`config.mk`:
```
export PLATFORM = ihp-sg13g2
export DESIGN_NAME = lsm_uop_sequencer
export DESIGN_NICKNAME = d
export VERILOG_FILES = /design/src/rtl/lsm_uop_sequencer.sv
export SDC_FILE = /design/constraint.sdc
export NUM_CORES = 1
export LEC_CHECK = 0
export ABC_CLOCK_PERIOD_IN_PS = 4400
export BUFFER_PORTS_ARGS = -buffer_cell sg13g2_buf_2
export CORE_MARGIN = 20
export CORE_UTILIZATION = 58
export DETAILED_ROUTE_END_ITERATION = 8
export GPL_ROUTABILITY_DRIVEN = 0
export PLACE_DENSITY = 0.83
export SETUP_SLACK_MARGIN = 0.02
export SLEW_MARGIN = 20
export SYNTH_ARGS = -nofsm -noshare
export SYNTH_HDL_FRONTEND = slang
export SYNTH_SLANG_ARGS = --single-unit
```
`constraint.sdc`:
```
create_clock -name clk_i -period 4.4 [get_ports clk_i]
set_input_delay 0.88 -clock clk_i [delete_from_list [all_inputs] [get_ports clk_i]]
set_output_delay 0.88 -clock clk_i [all_outputs]
set_load 0.1 [all_outputs]
```
`src/rtl/lsm_uop_sequencer.sv`:
```
// Multi-register load/store micro-op sequencer: expands PUSH/POP/STM/LDM into
// one transfer micro-op per register. Optional macro: LSM_SEPARATE_WB_EN.
module lsm_uop_sequencer (
  input  logic       clk_i,
  input  logic       rst_i,
  input  logic       start_i,
  input  logic [1:0] op_i,
  input  logic [2:0] base_reg_i,
  input  logic [8:0] reg_list_i,
  input  logic       advance_i,
  output logic       busy_o,
  output logic       stall_o,
  output logic       uop_valid_o,
  output logic [3:0] uop_reg_addr_o,
  output logic [3:0] uop_base_addr_o,
  output logic [5:0] uop_offset_o,
  output logic       uop_is_load_o,
  output logic       uop_is_wb_o,
  output logic       uop_last_o,
  output logic [5:0] total_bytes_o
);

`ifdef LSM_SEPARATE_WB_EN
  typedef enum logic [1:0] {IDLE, XFER, WB} state_t;
`else
  typedef enum logic [1:0] {IDLE, XFER} state_t;
`endif

  typedef enum logic [1:0] {OP_PUSH = 2'b00, OP_POP = 2'b01, OP_STM = 2'b10, OP_LDM = 2'b11} op_t;

  state_t     state_q, state_d;
  op_t        op_q, op_d;
  logic [3:0] base_q, base_d;
  logic [8:0] pending_q, pending_d;
  logic [3:0] idx_q, idx_d;
  logic [5:0] total_q, total_d;
  logic       wb_req_q, wb_req_d;

  logic [8:0] eff_list;
  logic [3:0] eff_count;
  logic       start_ok;
  logic [8:0] low_onehot;
  logic [3:0] low_idx;
  logic       last_xfer;

  // STM/LDM have no ninth register; bit8 only means LR/PC for PUSH/POP.
  always_comb begin
    eff_list = reg_list_i;
    if (op_i[1]) eff_list[8] = 1'b0;
    eff_count = '0;
    for (int unsigned i = 0; i < 9; i++) begin
      eff_count = eff_count + 4'(eff_list[i]);
    end
    start_ok = start_i && (state_q == IDLE) && (eff_list != '0);
  end

  always_comb begin
    low_onehot = pending_q & (~pending_q + 9'd1);
    low_idx    = '0;
    for (int unsigned i = 9; i > 0; i--) begin
      if (pending_q[i-1]) low_idx = 4'(i - 1);
    end
    last_xfer = (pending_q & ~low_onehot) == '0;
  end

  always_ff @(posedge clk_i or posedge rst_i) begin
    if (rst_i) begin
      state_q   <= IDLE;
      op_q      <= OP_PUSH;
      base_q    <= '0;
      pending_q <= '0;
      idx_q     <= '0;
      total_q   <= '0;
      wb_req_q  <= 1'b0;
    end else begin
      state_q   <= state_d;
      op_q      <= op_d;
      base_q    <= base_d;
      pending_q <= pending_d;
      idx_q     <= idx_d;
      total_q   <= total_d;
      wb_req_q  <= wb_req_d;
    end
  end

  always_comb begin
    state_d   = state_q;
    op_d      = op_q;
    base_d    = base_q;
    pending_d = pending_q;
    idx_d     = idx_q;
    total_d   = total_q;
    wb_req_d  = wb_req_q;

    busy_o          = state_q != IDLE;
    uop_valid_o     = busy_o;
    stall_o         = !rst_i && (busy_o || start_ok);
    uop_reg_addr_o  = '0;
    uop_base_addr_o = '0;
    uop_offset_o    = '0;
    uop_is_load_o   = 1'b0;
    uop_is_wb_o     = 1'b0;
    uop_last_o      = 1'b0;
    total_bytes_o   = busy_o ? total_q : '0;

    case (state_q)
      IDLE: begin
        if (start_ok) begin
          state_d   = XFER;
          op_d      = op_t'(op_i);
          base_d    = op_i[1] ? {1'b0, base_reg_i} : 4'd13;
          pending_d = eff_list;
          idx_d     = '0;
          total_d   = {eff_count, 2'b00};
          // LDM that reloads its own base must not overwrite it with the writeback.
          wb_req_d  = !((op_t'(op_i) == OP_LDM) && reg_list_i[base_reg_i]);
        end
      end
      XFER: begin
        uop_reg_addr_o  = (low_idx == 4'd8) ? ((op_q == OP_PUSH) ? 4'd14 : 4'd15) : low_idx;
        uop_base_addr_o = base_q;
        uop_offset_o    = {idx_q, 2'b00};
        uop_is_load_o   = (op_q == OP_POP) || (op_q == OP_LDM);
`ifdef LSM_SEPARATE_WB_EN
        uop_last_o      = last_xfer && !wb_req_q;
`else
        uop_last_o      = last_xfer;
        uop_is_wb_o     = last_xfer && wb_req_q;
`endif
        if (advance_i) begin
          pending_d = pending_q & ~low_onehot;
          idx_d     = idx_q + 4'd1;
          if (last_xfer) begin
`ifdef LSM_SEPARATE_WB_EN
            state_d = wb_req_q ? WB : IDLE;
`else
            state_d = IDLE;
`endif
          end
        end
      end
`ifdef LSM_SEPARATE_WB_EN
      WB: begin
        uop_reg_addr_o  = base_q;
        uop_base_addr_o = base_q;
        uop_is_wb_o     = 1'b1;
        uop_last_o      = 1'b1;
        if (advance_i) state_d = IDLE;
      end
`endif
      default: state_d = IDLE;
    endcase
  end

endmodule

```
==> impl_metrics.csv, run 1 <==
group,metric,value,unit
finish,synthToLayoutAreaGrowth,8.65,%
drt,totalWireLength,7.25,mm
hold_path,whs_endpoint,"base_q[2]$_DFFE_PP0P_",
grt,grt_first_pass_wirelength,11.6,mm
placed_design,portBuffers,39,
timing,layout_setup_ws,1550,ps
floorplan,ios,44,
setup_path,cp_slowest_cell,"nand4_1",
setup_path,arrival,1970,ps
grt,grt.busiest_layer,"Metal2",
synthesis,synth_comb_area_leader,"simple AND/OR/NAND/NOR gates",
synthesis,netlist_area,3690,um^2
flow_run,drv_cap,0,
setup_path,reg2reg_slack,2950,ps
synthesis,synthDominantCellAreaShare,33.2,%
synthesis,ys_types,38,
synthesis,synth_xor_area_share,3.54,%
synthesis,synthSimpleGateAreaFrac,29.0,%
finish,drive_above_1_share,15.7,%
timing,drv_fanout,0,
drt,drt-wirelength-per-cell,22.8,um
status,status,"completed",
timing,fmax,0.351,GHz
finish,fin_cells,318,
floorplan,core_area,5990,um^2
timing,report.final.slew_viol_count,0,
setup_path,reg2regPathDepth,7,
clock_tree,cts_setup_buffers,0,
setup_path,endpoint_kind,"output pin",
synthesis,syn_inst,271,
floorplan,fp.dieW,120,um
timing,hold_viol_final,0,
setup_path,slowest_delay,290,ps
power,p_per_area,339,nW/um^2
synthesis,syn_area_per_cell,13.6,um^2
setup_path,critPathKind,"input pin to output pin",
placed_design,dp_hpwl,5.85,mm
power,p_leak,0.144,uW
floorplan,nWellTaps,0,
clock_tree,numCtsBuffers,5,
grt,grtUsagemetal3,11.0,%
synthesis,yosysSeqAreaShare,33.2,%
drt,vias,1954,
clock_tree,cts_tree,"built",
hold_path,hp-class,"register to register",
placed_design,post_dp_cell_area,3920,um^2
floorplan,start_util,61.7,%
clock_tree,clockBufferDepth,2,
hold_path,hold_path_depth,2,
grt,grt_util_metal2,18.3,%
grt,antenna_found_initial,0,
setup_path,crit_required,3520,ps
clock_tree,cts_root_buf,"buf_4",
grt,grtUsagemetal4,0.0675,%
synthesis,synth_top_area_cell,"dfrbpq_1",
setup_path,cp-start-kind,"input pin",
synthesis,synth-compound-area-share,19.3,%
timing,setup_violations,0,
grt,grt_max_degree,9,
drt,drt-pass1-iter-count,4,
clock_tree,h-tree-depth,2,
synthesis,ys_ff_latch,25,
synthesis,synthMuxAreaShare,4.57,%
setup_path,path_common_cell,"buf_2",
setup_path,timing.rr.end,"total_q[4]$_DFFE_PP0P_",
setup_path,cp_max_fo,5,
placed_design,placed_cells,310,
synthesis,ys_warn_count,1,
drt,drtIter0Drc,140,
finish,nNetsFinal,335,
timing,worst_slew_pin_slew,326,ps
setup_path,cp_cell_sequence,"buf_2 > nor4_2 > nand4_1 > a21oi_1 > nor2_1 > buf_2",
finish,antennaDiodeCount,0,
floorplan,dieArea,14300,um^2
grt,grt_usage,7.10,%
finish,fillers,313,
timing,min_period_over_period,64.8,%
clock_tree,post_cts_resized,0,
timing,fin_setup_tns,0,ps
timing,slew_headroom,87.0,%
floorplan,dieHeight,120,um
placed_design,post-place-ws,1560,ps
synthesis,synth_top_flop_cell,"dfrbpq_1",
hold_path,hold_start,"base_q[2]$_DFFE_PP0P_",
timing,rsz0062_at_grt,"false",
clock_tree,clock-sinks,25,
synthesis,synth_area_leaders,"dfrbpq_1 (33%), o21ai_1 (8.6%), a21oi_1 (5.2%)",
drt,via_per_inst,6.14,
clock_tree,clk_latency,190,ps
setup_path,timing.rr.start,"state_q[0]$_DFFE_PP0P_",
floorplan,rows,20,
clock_tree,cts_hold_buf,0,
timing,fin_skew,5.20,ps
timing,min_period,2850,ps
clock_tree,clkTransAtPathRegs,50,ps
grt,grt_overflow_total,0,
drt,drc,0,
power,worst_ir_drop_vdd,0.00260,V
grt,first_global_vias,1970,
finish,fin_area,4010,um^2
drt,drt.antenna.violating_nets,0,
==> synth_stat cells (6+ instances only) <==
| master | count |
|---|---|
| and2_1 | 18 |
| a21oi_1 | 21 |
| inv_1 | 17 |
| nand3_1 | 12 |
| dfrbpq_1 | 25 |
| xnor2_1 | 8 |
| buf_1 | 13 |
| or2_1 | 6 |
| a22oi_1 | 8 |
| nand2_1 | 25 |
| nor3_1 | 8 |
| a21o_1 | 7 |
| nor2_1 | 16 |
| o21ai_1 | 35 |
| nand4_1 | 6 |
==> layer usage <==
| layer | routed length (um) | part of all wire (%) | up-vias |
|---|---|---|---|
| Metal4 | 158 | 2.2 | 0 |
| Metal2 | 3920 | 54 | 878 |
| Metal3 | 3170 | 44 | 30 |
| Metal1 | - | - | 1046 |
| Metal5 | 0 | 0 | - |
==> worst max-delay path: cells and delay by family <==
family	cells	cell delay [ps]
buffers and inverters	2	270
AOI/OAI and AO/OA	1	260
and+or+nand+nor	3	560
==> worst max-delay path by stage <==
stage,start,to,slack (ps),cells past startpoint
global route,reg_list_i[0],stall_o,1460,6
global placement,reg_list_i[0],stall_o,1630,6
floorplan,state_q[0]$_DFFE_PP0P_,uop_reg_addr_o[1],1440,3
detailed placement,reg_list_i[0],stall_o,1560,6
finish,reg_list_i[0],stall_o,1550,6
CTS,reg_list_i[0],stall_o,1560,6
==> through the flow <==
stage               util, %  power (uW)  hold WS [ps]
finish                 67.0        1360           285
global placement       65.5        1260           271
floorplan                 -        1120           261
global route           67.0        1430           305
CTS                    67.0        1370           288
detailed placement     65.5        1270           274
==> layout by cell type, fill, tap and decap left out, types with 12 or more instances in the layout <==
cell and instances:
and2_1 18, dfrbpq_1 25, nand2_1 25, inv_1 20, a21oi_1 21, o21ai_1 35
buf_1 19, nand3_1 12, nor2_1 16, buf_2 39
==> area by class of cell <==
class	instances	area (um^2)	share of cell area (%)
Timing Repair Buffer	58	492	12.3
Sequential cell	25	1220	30.5
Multi-Input combinational cell	206	2080	52.0
Tie cell	4	29.0	0.724
Clock buffer	5	72.6	1.81
Inverter	17	92.5	2.31
Clock inverter	3	16.3	0.407
==> power breakdown <==
part	switching, uW	internal, uW
clock network	48.0	44.0
logic	577	194
registers	55.7	439
total	681	677
==> kinds of logic (layout without fill, tap and decap cells) <==
kind of cell / Yosys count / in the layout
xor+xnor: 9 / 9
buf+inv: 39 / 83
simple gates: 117 / 117
compound gates: 73 / 73
other cells: 1 / 4
flops: 25 / 25
mux: 7 / 7
==> state kept, by name, indices dropped and copies added, names as in the netlist <==
name and flops:
base_q 4, idx_q 4, op_q 2, pending_q 9
state_q 1, total_q 4, wb_req_q 1
Note: power is estimated with default switching activity, not from simulation.
==> inputs of run 2 (changes only) <==
ABC_CLOCK_PERIOD_IN_PS = 2900   (was 4400)
CORE_UTILIZATION = 57   (was 58)
PLACE_DENSITY = 0.82   (was 0.83)
clock period = 2.9 ns   (was 4.4 ns; I/O delays follow)
==> impl_metrics.csv, run 2 (synthesis gave the netlist of run 1 again) <==
group,metric,value,unit
timing,report.final.slew_viol_count,0,
finish,synthToLayoutAreaGrowth,8.65,%
finish,final_common_cell,"buf_2",
setup_path,timing.rr.end,"state_q[0]$_DFFE_PP0P_",
timing,hold_viol_final,0,
timing,min_period_over_period,83.7,%
power,p_sw_share,50.5,%
power,p_leak,0.146,uW
setup_path,cp_max_fo,7,
finish,fillers,326,
grt,grt_overflow_total,0,
clock_tree,cts_tree,"built",
power,pwr-share-clk,6.9,%
setup_path,crit_required,2320,ps
power,power,2070,uW
timing,fmax,0.412,GHz
clock_tree,numCtsBuffers,5,
clock_tree,clock-sinks,25,
power,worst_ir_drop_vdd,0.00347,V
timing,worst_slew_pin_slew,322,ps
power,p_switching,1050,uW
setup_path,endpoint_kind,"output pin",
setup_path,timing.rr.start,"pending_q[0]$_DFFE_PP0P_",
grt,grt_max_degree,9,
drt,drtIter0Drc,129,
power,pwr-share-seq,36.2,%
finish,nNetsFinal,335,
clock_tree,cts_setup_buffers,0,
setup_path,arrival,1850,ps
grt,grt_usage,6.98,%
clock_tree,clkTransAtPathRegs,50,ps
setup_path,reg2reg_slack,1370,ps
drt,via_per_inst,6.36,
clock_tree,cts_hold_buf,0,
clock_tree,clk_latency,200,ps
timing,fin_skew,6.85,ps
power,p_int,1030,uW
status,status,"completed",
clock_tree,h-tree-depth,2,
setup_path,reg2regPathDepth,7,
placed_design,portBuffers,39,
drt,drc,0,
floorplan,nWellTaps,0,
setup_path,crit_start,"pending_q[0]$_DFFE_PP0P_",
drt,drt-wirelength-per-cell,23.0,um
finish,antennaDiodeCount,0,
timing,slew_headroom,87.2,%
timing,fin_setup_tns,0,ps
floorplan,fp.dieW,120,um
setup_path,critPathKind,"register to output pin",
timing,whs,286,ps
drt,drt-pass1-iter-count,4,
floorplan,ios,44,
finish,largest_reg_flops,9,
floorplan,dieHeight,120,um
drt,vias,2021,
drt,drt.antenna.violating_nets,0,
grt,antenna_found_initial,0,
timing,setup_violations,0,
setup_path,cp_slowest_cell,"nor4_1",
finish,top_register,"pending_q",
floorplan,dieArea,14500,um^2
clock_tree,cts_root_buf,"buf_4",
timing,drv_fanout,0,
clock_tree,post_cts_resized,0,
floorplan,rows,20,
power,p_comb_share,56.9,%
setup_path,slowest_delay,330,ps
clock_tree,clockBufferDepth,2,
grt,grt_first_pass_wirelength,11.6,mm
flow_run,drv_cap,0,
floorplan,core_area,6060,um^2
timing,rsz0062_at_grt,"false",
placed_design,dp_hpwl,5.89,mm
setup_path,cp_cell_sequence,"nor4_1 > nand2_1 > a21o_1 > o21ai_1 > a21oi_1 > nor2_1 > and2_1 > buf_2",
hold_path,hp-class,"register to register",
timing,min_period,2430,ps
grt,first_global_vias,1914,
power,p_per_area,517,nW/um^2
finish,most-common-layout-cells,"buf_2 (39), o21ai_1 (35), nand2_1 (25), dfrbpq_1 (25), a21oi_1 (21)",
drt,totalWireLength,7.32,mm
setup_path,cp-start-kind,"register",
finish,drive_above_1_share,15.7,%
floorplan,start_util,60.9,%
setup_path,critPathCapture,"uop_is_wb_o",
## run 2: area by class of cell
type	instances	area [um^2]	share of cell area, %
inverter	17	92.5	2.31
timing repair buffer	58	492	12.3
clock inverter	3	16.3	0.407
sequential	25	1220	30.5
tie	4	29.0	0.724
clock buffer	5	72.6	1.81
multi-input combinational	206	2080	52.0
## run 2: worst min-delay path by stage
stage | cells after the start | from | to
floorplan | 2 | total_q[2]$_DFFE_PP0P_ | total_q[2]$_DFFE_PP0P_
global placement | 2 | base_q[0]$_DFFE_PP0P_ | base_q[0]$_DFFE_PP0P_
detailed placement | 2 | total_q[5]$_DFFE_PP0P_ | total_q[5]$_DFFE_PP0P_
CTS | 2 | total_q[5]$_DFFE_PP0P_ | total_q[5]$_DFFE_PP0P_
global route | 2 | total_q[5]$_DFFE_PP0P_ | total_q[5]$_DFFE_PP0P_
finish | 2 | total_q[5]$_DFFE_PP0P_ | total_q[5]$_DFFE_PP0P_
## run 2: worst max-delay path, delay by kind of cell, from the launching register on
kind	cells	cell delay, ps
buffers and inverters	1	210
AOI/OAI and AO/OA	3	320
and+or+nand+nor	4	860
DFF	1	250
## run 2: metal layers
metal	share of wire [%]	up-vias	routed length, um	GRT usage, %
Metal5	0.16	-	12	0
Metal4	4.6	3	333	0.100
Metal3	44	63	3220	10.8
Metal2	51	912	3750	18.0
Metal1	-	1043	-	-
## run 2: per-stage QoR
stage | std cells | cell area (um^2) | worst slack, ps | util [%]
3_3_place_gp | 310 | 3920 | 759 | 64.7
5_1_grt | 318 | 4010 | 346 | 66.2
3_5_place_dp | 310 | 3920 | 719 | 64.7
2_1_floorplan | 274 | 3710 | 237 | -
6_report | 318 | 4010 | 473 | 66.2
4_1_cts | 318 | 4010 | 474 | 66.2
## run 2: power by group through the flow
stage	combinational, uW	clock (uW)	sequential (uW)
2_1_floorplan	957	0	748
3_3_place_gp	1160	0	754
3_5_place_dp	1180	0	757
4_1_cts	1180	146	751
5_1_grt	1250	160	766
6_report	1180	143	752
==> inputs of run 3 (changes only) <==
ABC_CLOCK_PERIOD_IN_PS = 2300   (was 2900)
clock period = 2.3 ns   (was 2.9 ns; I/O delays follow)
==> impl_metrics.csv, run 3 (synthesis gave the netlist of run 1 again) <==
group,metric,value,unit
status,status,"completed",
clock_tree,clkTransAtPathRegs,50,ps
finish,synthToLayoutAreaGrowth,9.53,%
timing,min_period,2070,ps
drt,drtIter0Drc,75,
finish,drive_above_1_share,16.6,%
clock_tree,cts_hold_buf,0,
setup_path,crit_required,1840,ps
setup_path,cp-start-kind,"register",
drt,drt-pass1-iter-count,4,
setup_path,reg2regPathDepth,8,
finish,final_common_cell,"buf_2",
grt,antenna_found_initial,0,
timing,fin_skew,3.09,ps
power,p_leak,0.146,uW
clock_tree,clock-sinks,25,
setup_path,arrival,1610,ps
power,p_switching,1320,uW
clock_tree,cts_setup_buffers,0,
floorplan,fp.dieW,120,um
finish,top_register,"pending_q",
timing,fin_setup_tns,0,ps
finish,seq_area,1220,um^2
finish,multi_input_area,2110,um^2
clock_tree,h-tree-depth,2,
power,pwr-share-seq,36.2,%
floorplan,nWellTaps,0,
flow_run,drv_cap,0,
power,p_int,1300,uW
setup_path,cp_cell_sequence,"nor4_2 > nand2_1 > a21o_1 > o21ai_1 > a21oi_1 > nor2_2 > and2_1 > buf_2",
drt,totalWireLength,7.22,mm
floorplan,rows,20,
hold_path,hold_path_depth,2,
clock_tree,post_cts_resized,0,
hold_path,hp-class,"register to register",
drt,vias,1953,
timing,setup_violations,0,
finish,fillers,328,
floorplan,dieArea,14500,um^2
grt,grt_overflow_total,0,
grt,grt_first_pass_wirelength,11.6,mm
power,pwr-share-clk,6.8,%
power,p_comb_share,57.0,%
placed_design,post_dp_cell_area,3940,um^2
placed_design,portBuffers,39,
timing,fmax,0.483,GHz
power,p_per_area,649,nW/um^2
drt,via_per_inst,6.12,
clock_tree,clockBufferDepth,2,
clock_tree,cts_root_buf,"buf_4",
timing,hold_viol_final,0,
finish,antennaDiodeCount,0,
drt,drc,0,
floorplan,ios,44,
setup_path,cp_top_family,"simple AND/OR/NAND/NOR gates",
placed_design,dp_hpwl,5.83,mm
finish,fin_cells,319,
finish,fin_area,4040,um^2
floorplan,core_area,6060,um^2
power,worst_ir_drop_vdd,0.00355,V
finish,nNetsFinal,336,
clock_tree,numCtsBuffers,5,
drt,drt.antenna.violating_nets,0,
setup_path,critPathKind,"register to output pin",
timing,whs,285,ps
grt,first_global_vias,1931,
timing,worst_slew_pin_slew,261,ps
timing,drv_fanout,0,
setup_path,slowest_delay,250,ps
timing,report.final.slew_viol_count,0,
setup_path,cp_num_buf_inv,1,
setup_path,cp.depth,8,
setup_path,endpoint_kind,"output pin",
setup_path,cp_slowest_cell,"dfrbpq_1",
grt,grt_usage,7.01,%
setup_path,cp_max_fo,7,
timing,min_period_over_period,90.1,%
floorplan,dieHeight,120,um
clock_tree,cts_tree,"built",
finish,most-common-layout-cells,"buf_2 (39), o21ai_1 (35), nand2_1 (25), dfrbpq_1 (25), a21oi_1 (21)",
power,p_sw_share,50.3,%
finish,largest_reg_flops,9,
timing,rsz0062_at_grt,"false",
timing,slew_headroom,89.6,%
floorplan,start_util,60.9,%
placed_design,placed_cells,311,
grt,grt_max_degree,9,
drt,drt-wirelength-per-cell,22.6,um
clock_tree,clk_latency,190,ps
finish,fin_util,66.7,%
-- run 3: routing by layer --
layer | GRT usage [%] | vias up | routed length [um]
Metal3 | 10.8 | 23 | 3190
Metal5 | 0 | - | 0
Metal2 | 18.1 | 884 | 3890
Metal4 | 0 | 0 | 139
Metal1 | - | 1046 | -
-- run 3: through the flow --
step	power [uW]	setup WS (ps)
6_report	2620	228
5_1_grt	2750	149
4_1_cts	2630	128
3_5_place_dp	2450	335
3_3_place_gp	2430	337
2_1_floorplan	2160	101
-- run 3: final timing paths --
path | from | endpoint | slack (ps)
hold reg to reg | total_q[5]$_DFFE_PP0P_ | total_q[5]$_DFFE_PP0P_ | 280
setup reg to reg | state_q[0]$_DFFE_PP0P_ | idx_q[3]$_DFFE_PP0P_ | 980
min in group asynchronous | rst_i | idx_q[2]$_DFFE_PP0P_ | 530
max in group asynchronous | rst_i | op_q[1]$_DFFE_PP0P_ | 1190
setup / recovery | pending_q[0]$_DFFE_PP0P_ | uop_is_wb_o | 230
hold / removal | total_q[5]$_DFFE_PP0P_ | total_q[5]$_DFFE_PP0P_ | 280
-- run 3: cell type report --
type	instances	share of cell area, %
multi-input cells	206	52.2
clock inverters	3	0.404
repair buffers	59	12.3
clock buffers	5	1.79
tie cells	4	0.718
inverters	17	2.29
flip-flops and latches	25	30.3
-- run 3: power groups by stage --
stage                     Sequential [uW]  Clock [uW]  Combinational (uW)
final                                 951         177                1500
after global routing                  965         195                1590
after CTS                             946         182                1500
after detailed placement              955           0                1490
after global placement                947           0                1480
after floorplan                       944           0                1220
-- run 3: worst reg2reg max path, stage delays in order (launching register included) --
cell and delay, ps:
dfrbpq_1 190, buf_1 160, buf_1 180, nand2_1 160, inv_1 100, and3_1 150, nand2_1 70, xor2_1 110
nor2_1 70
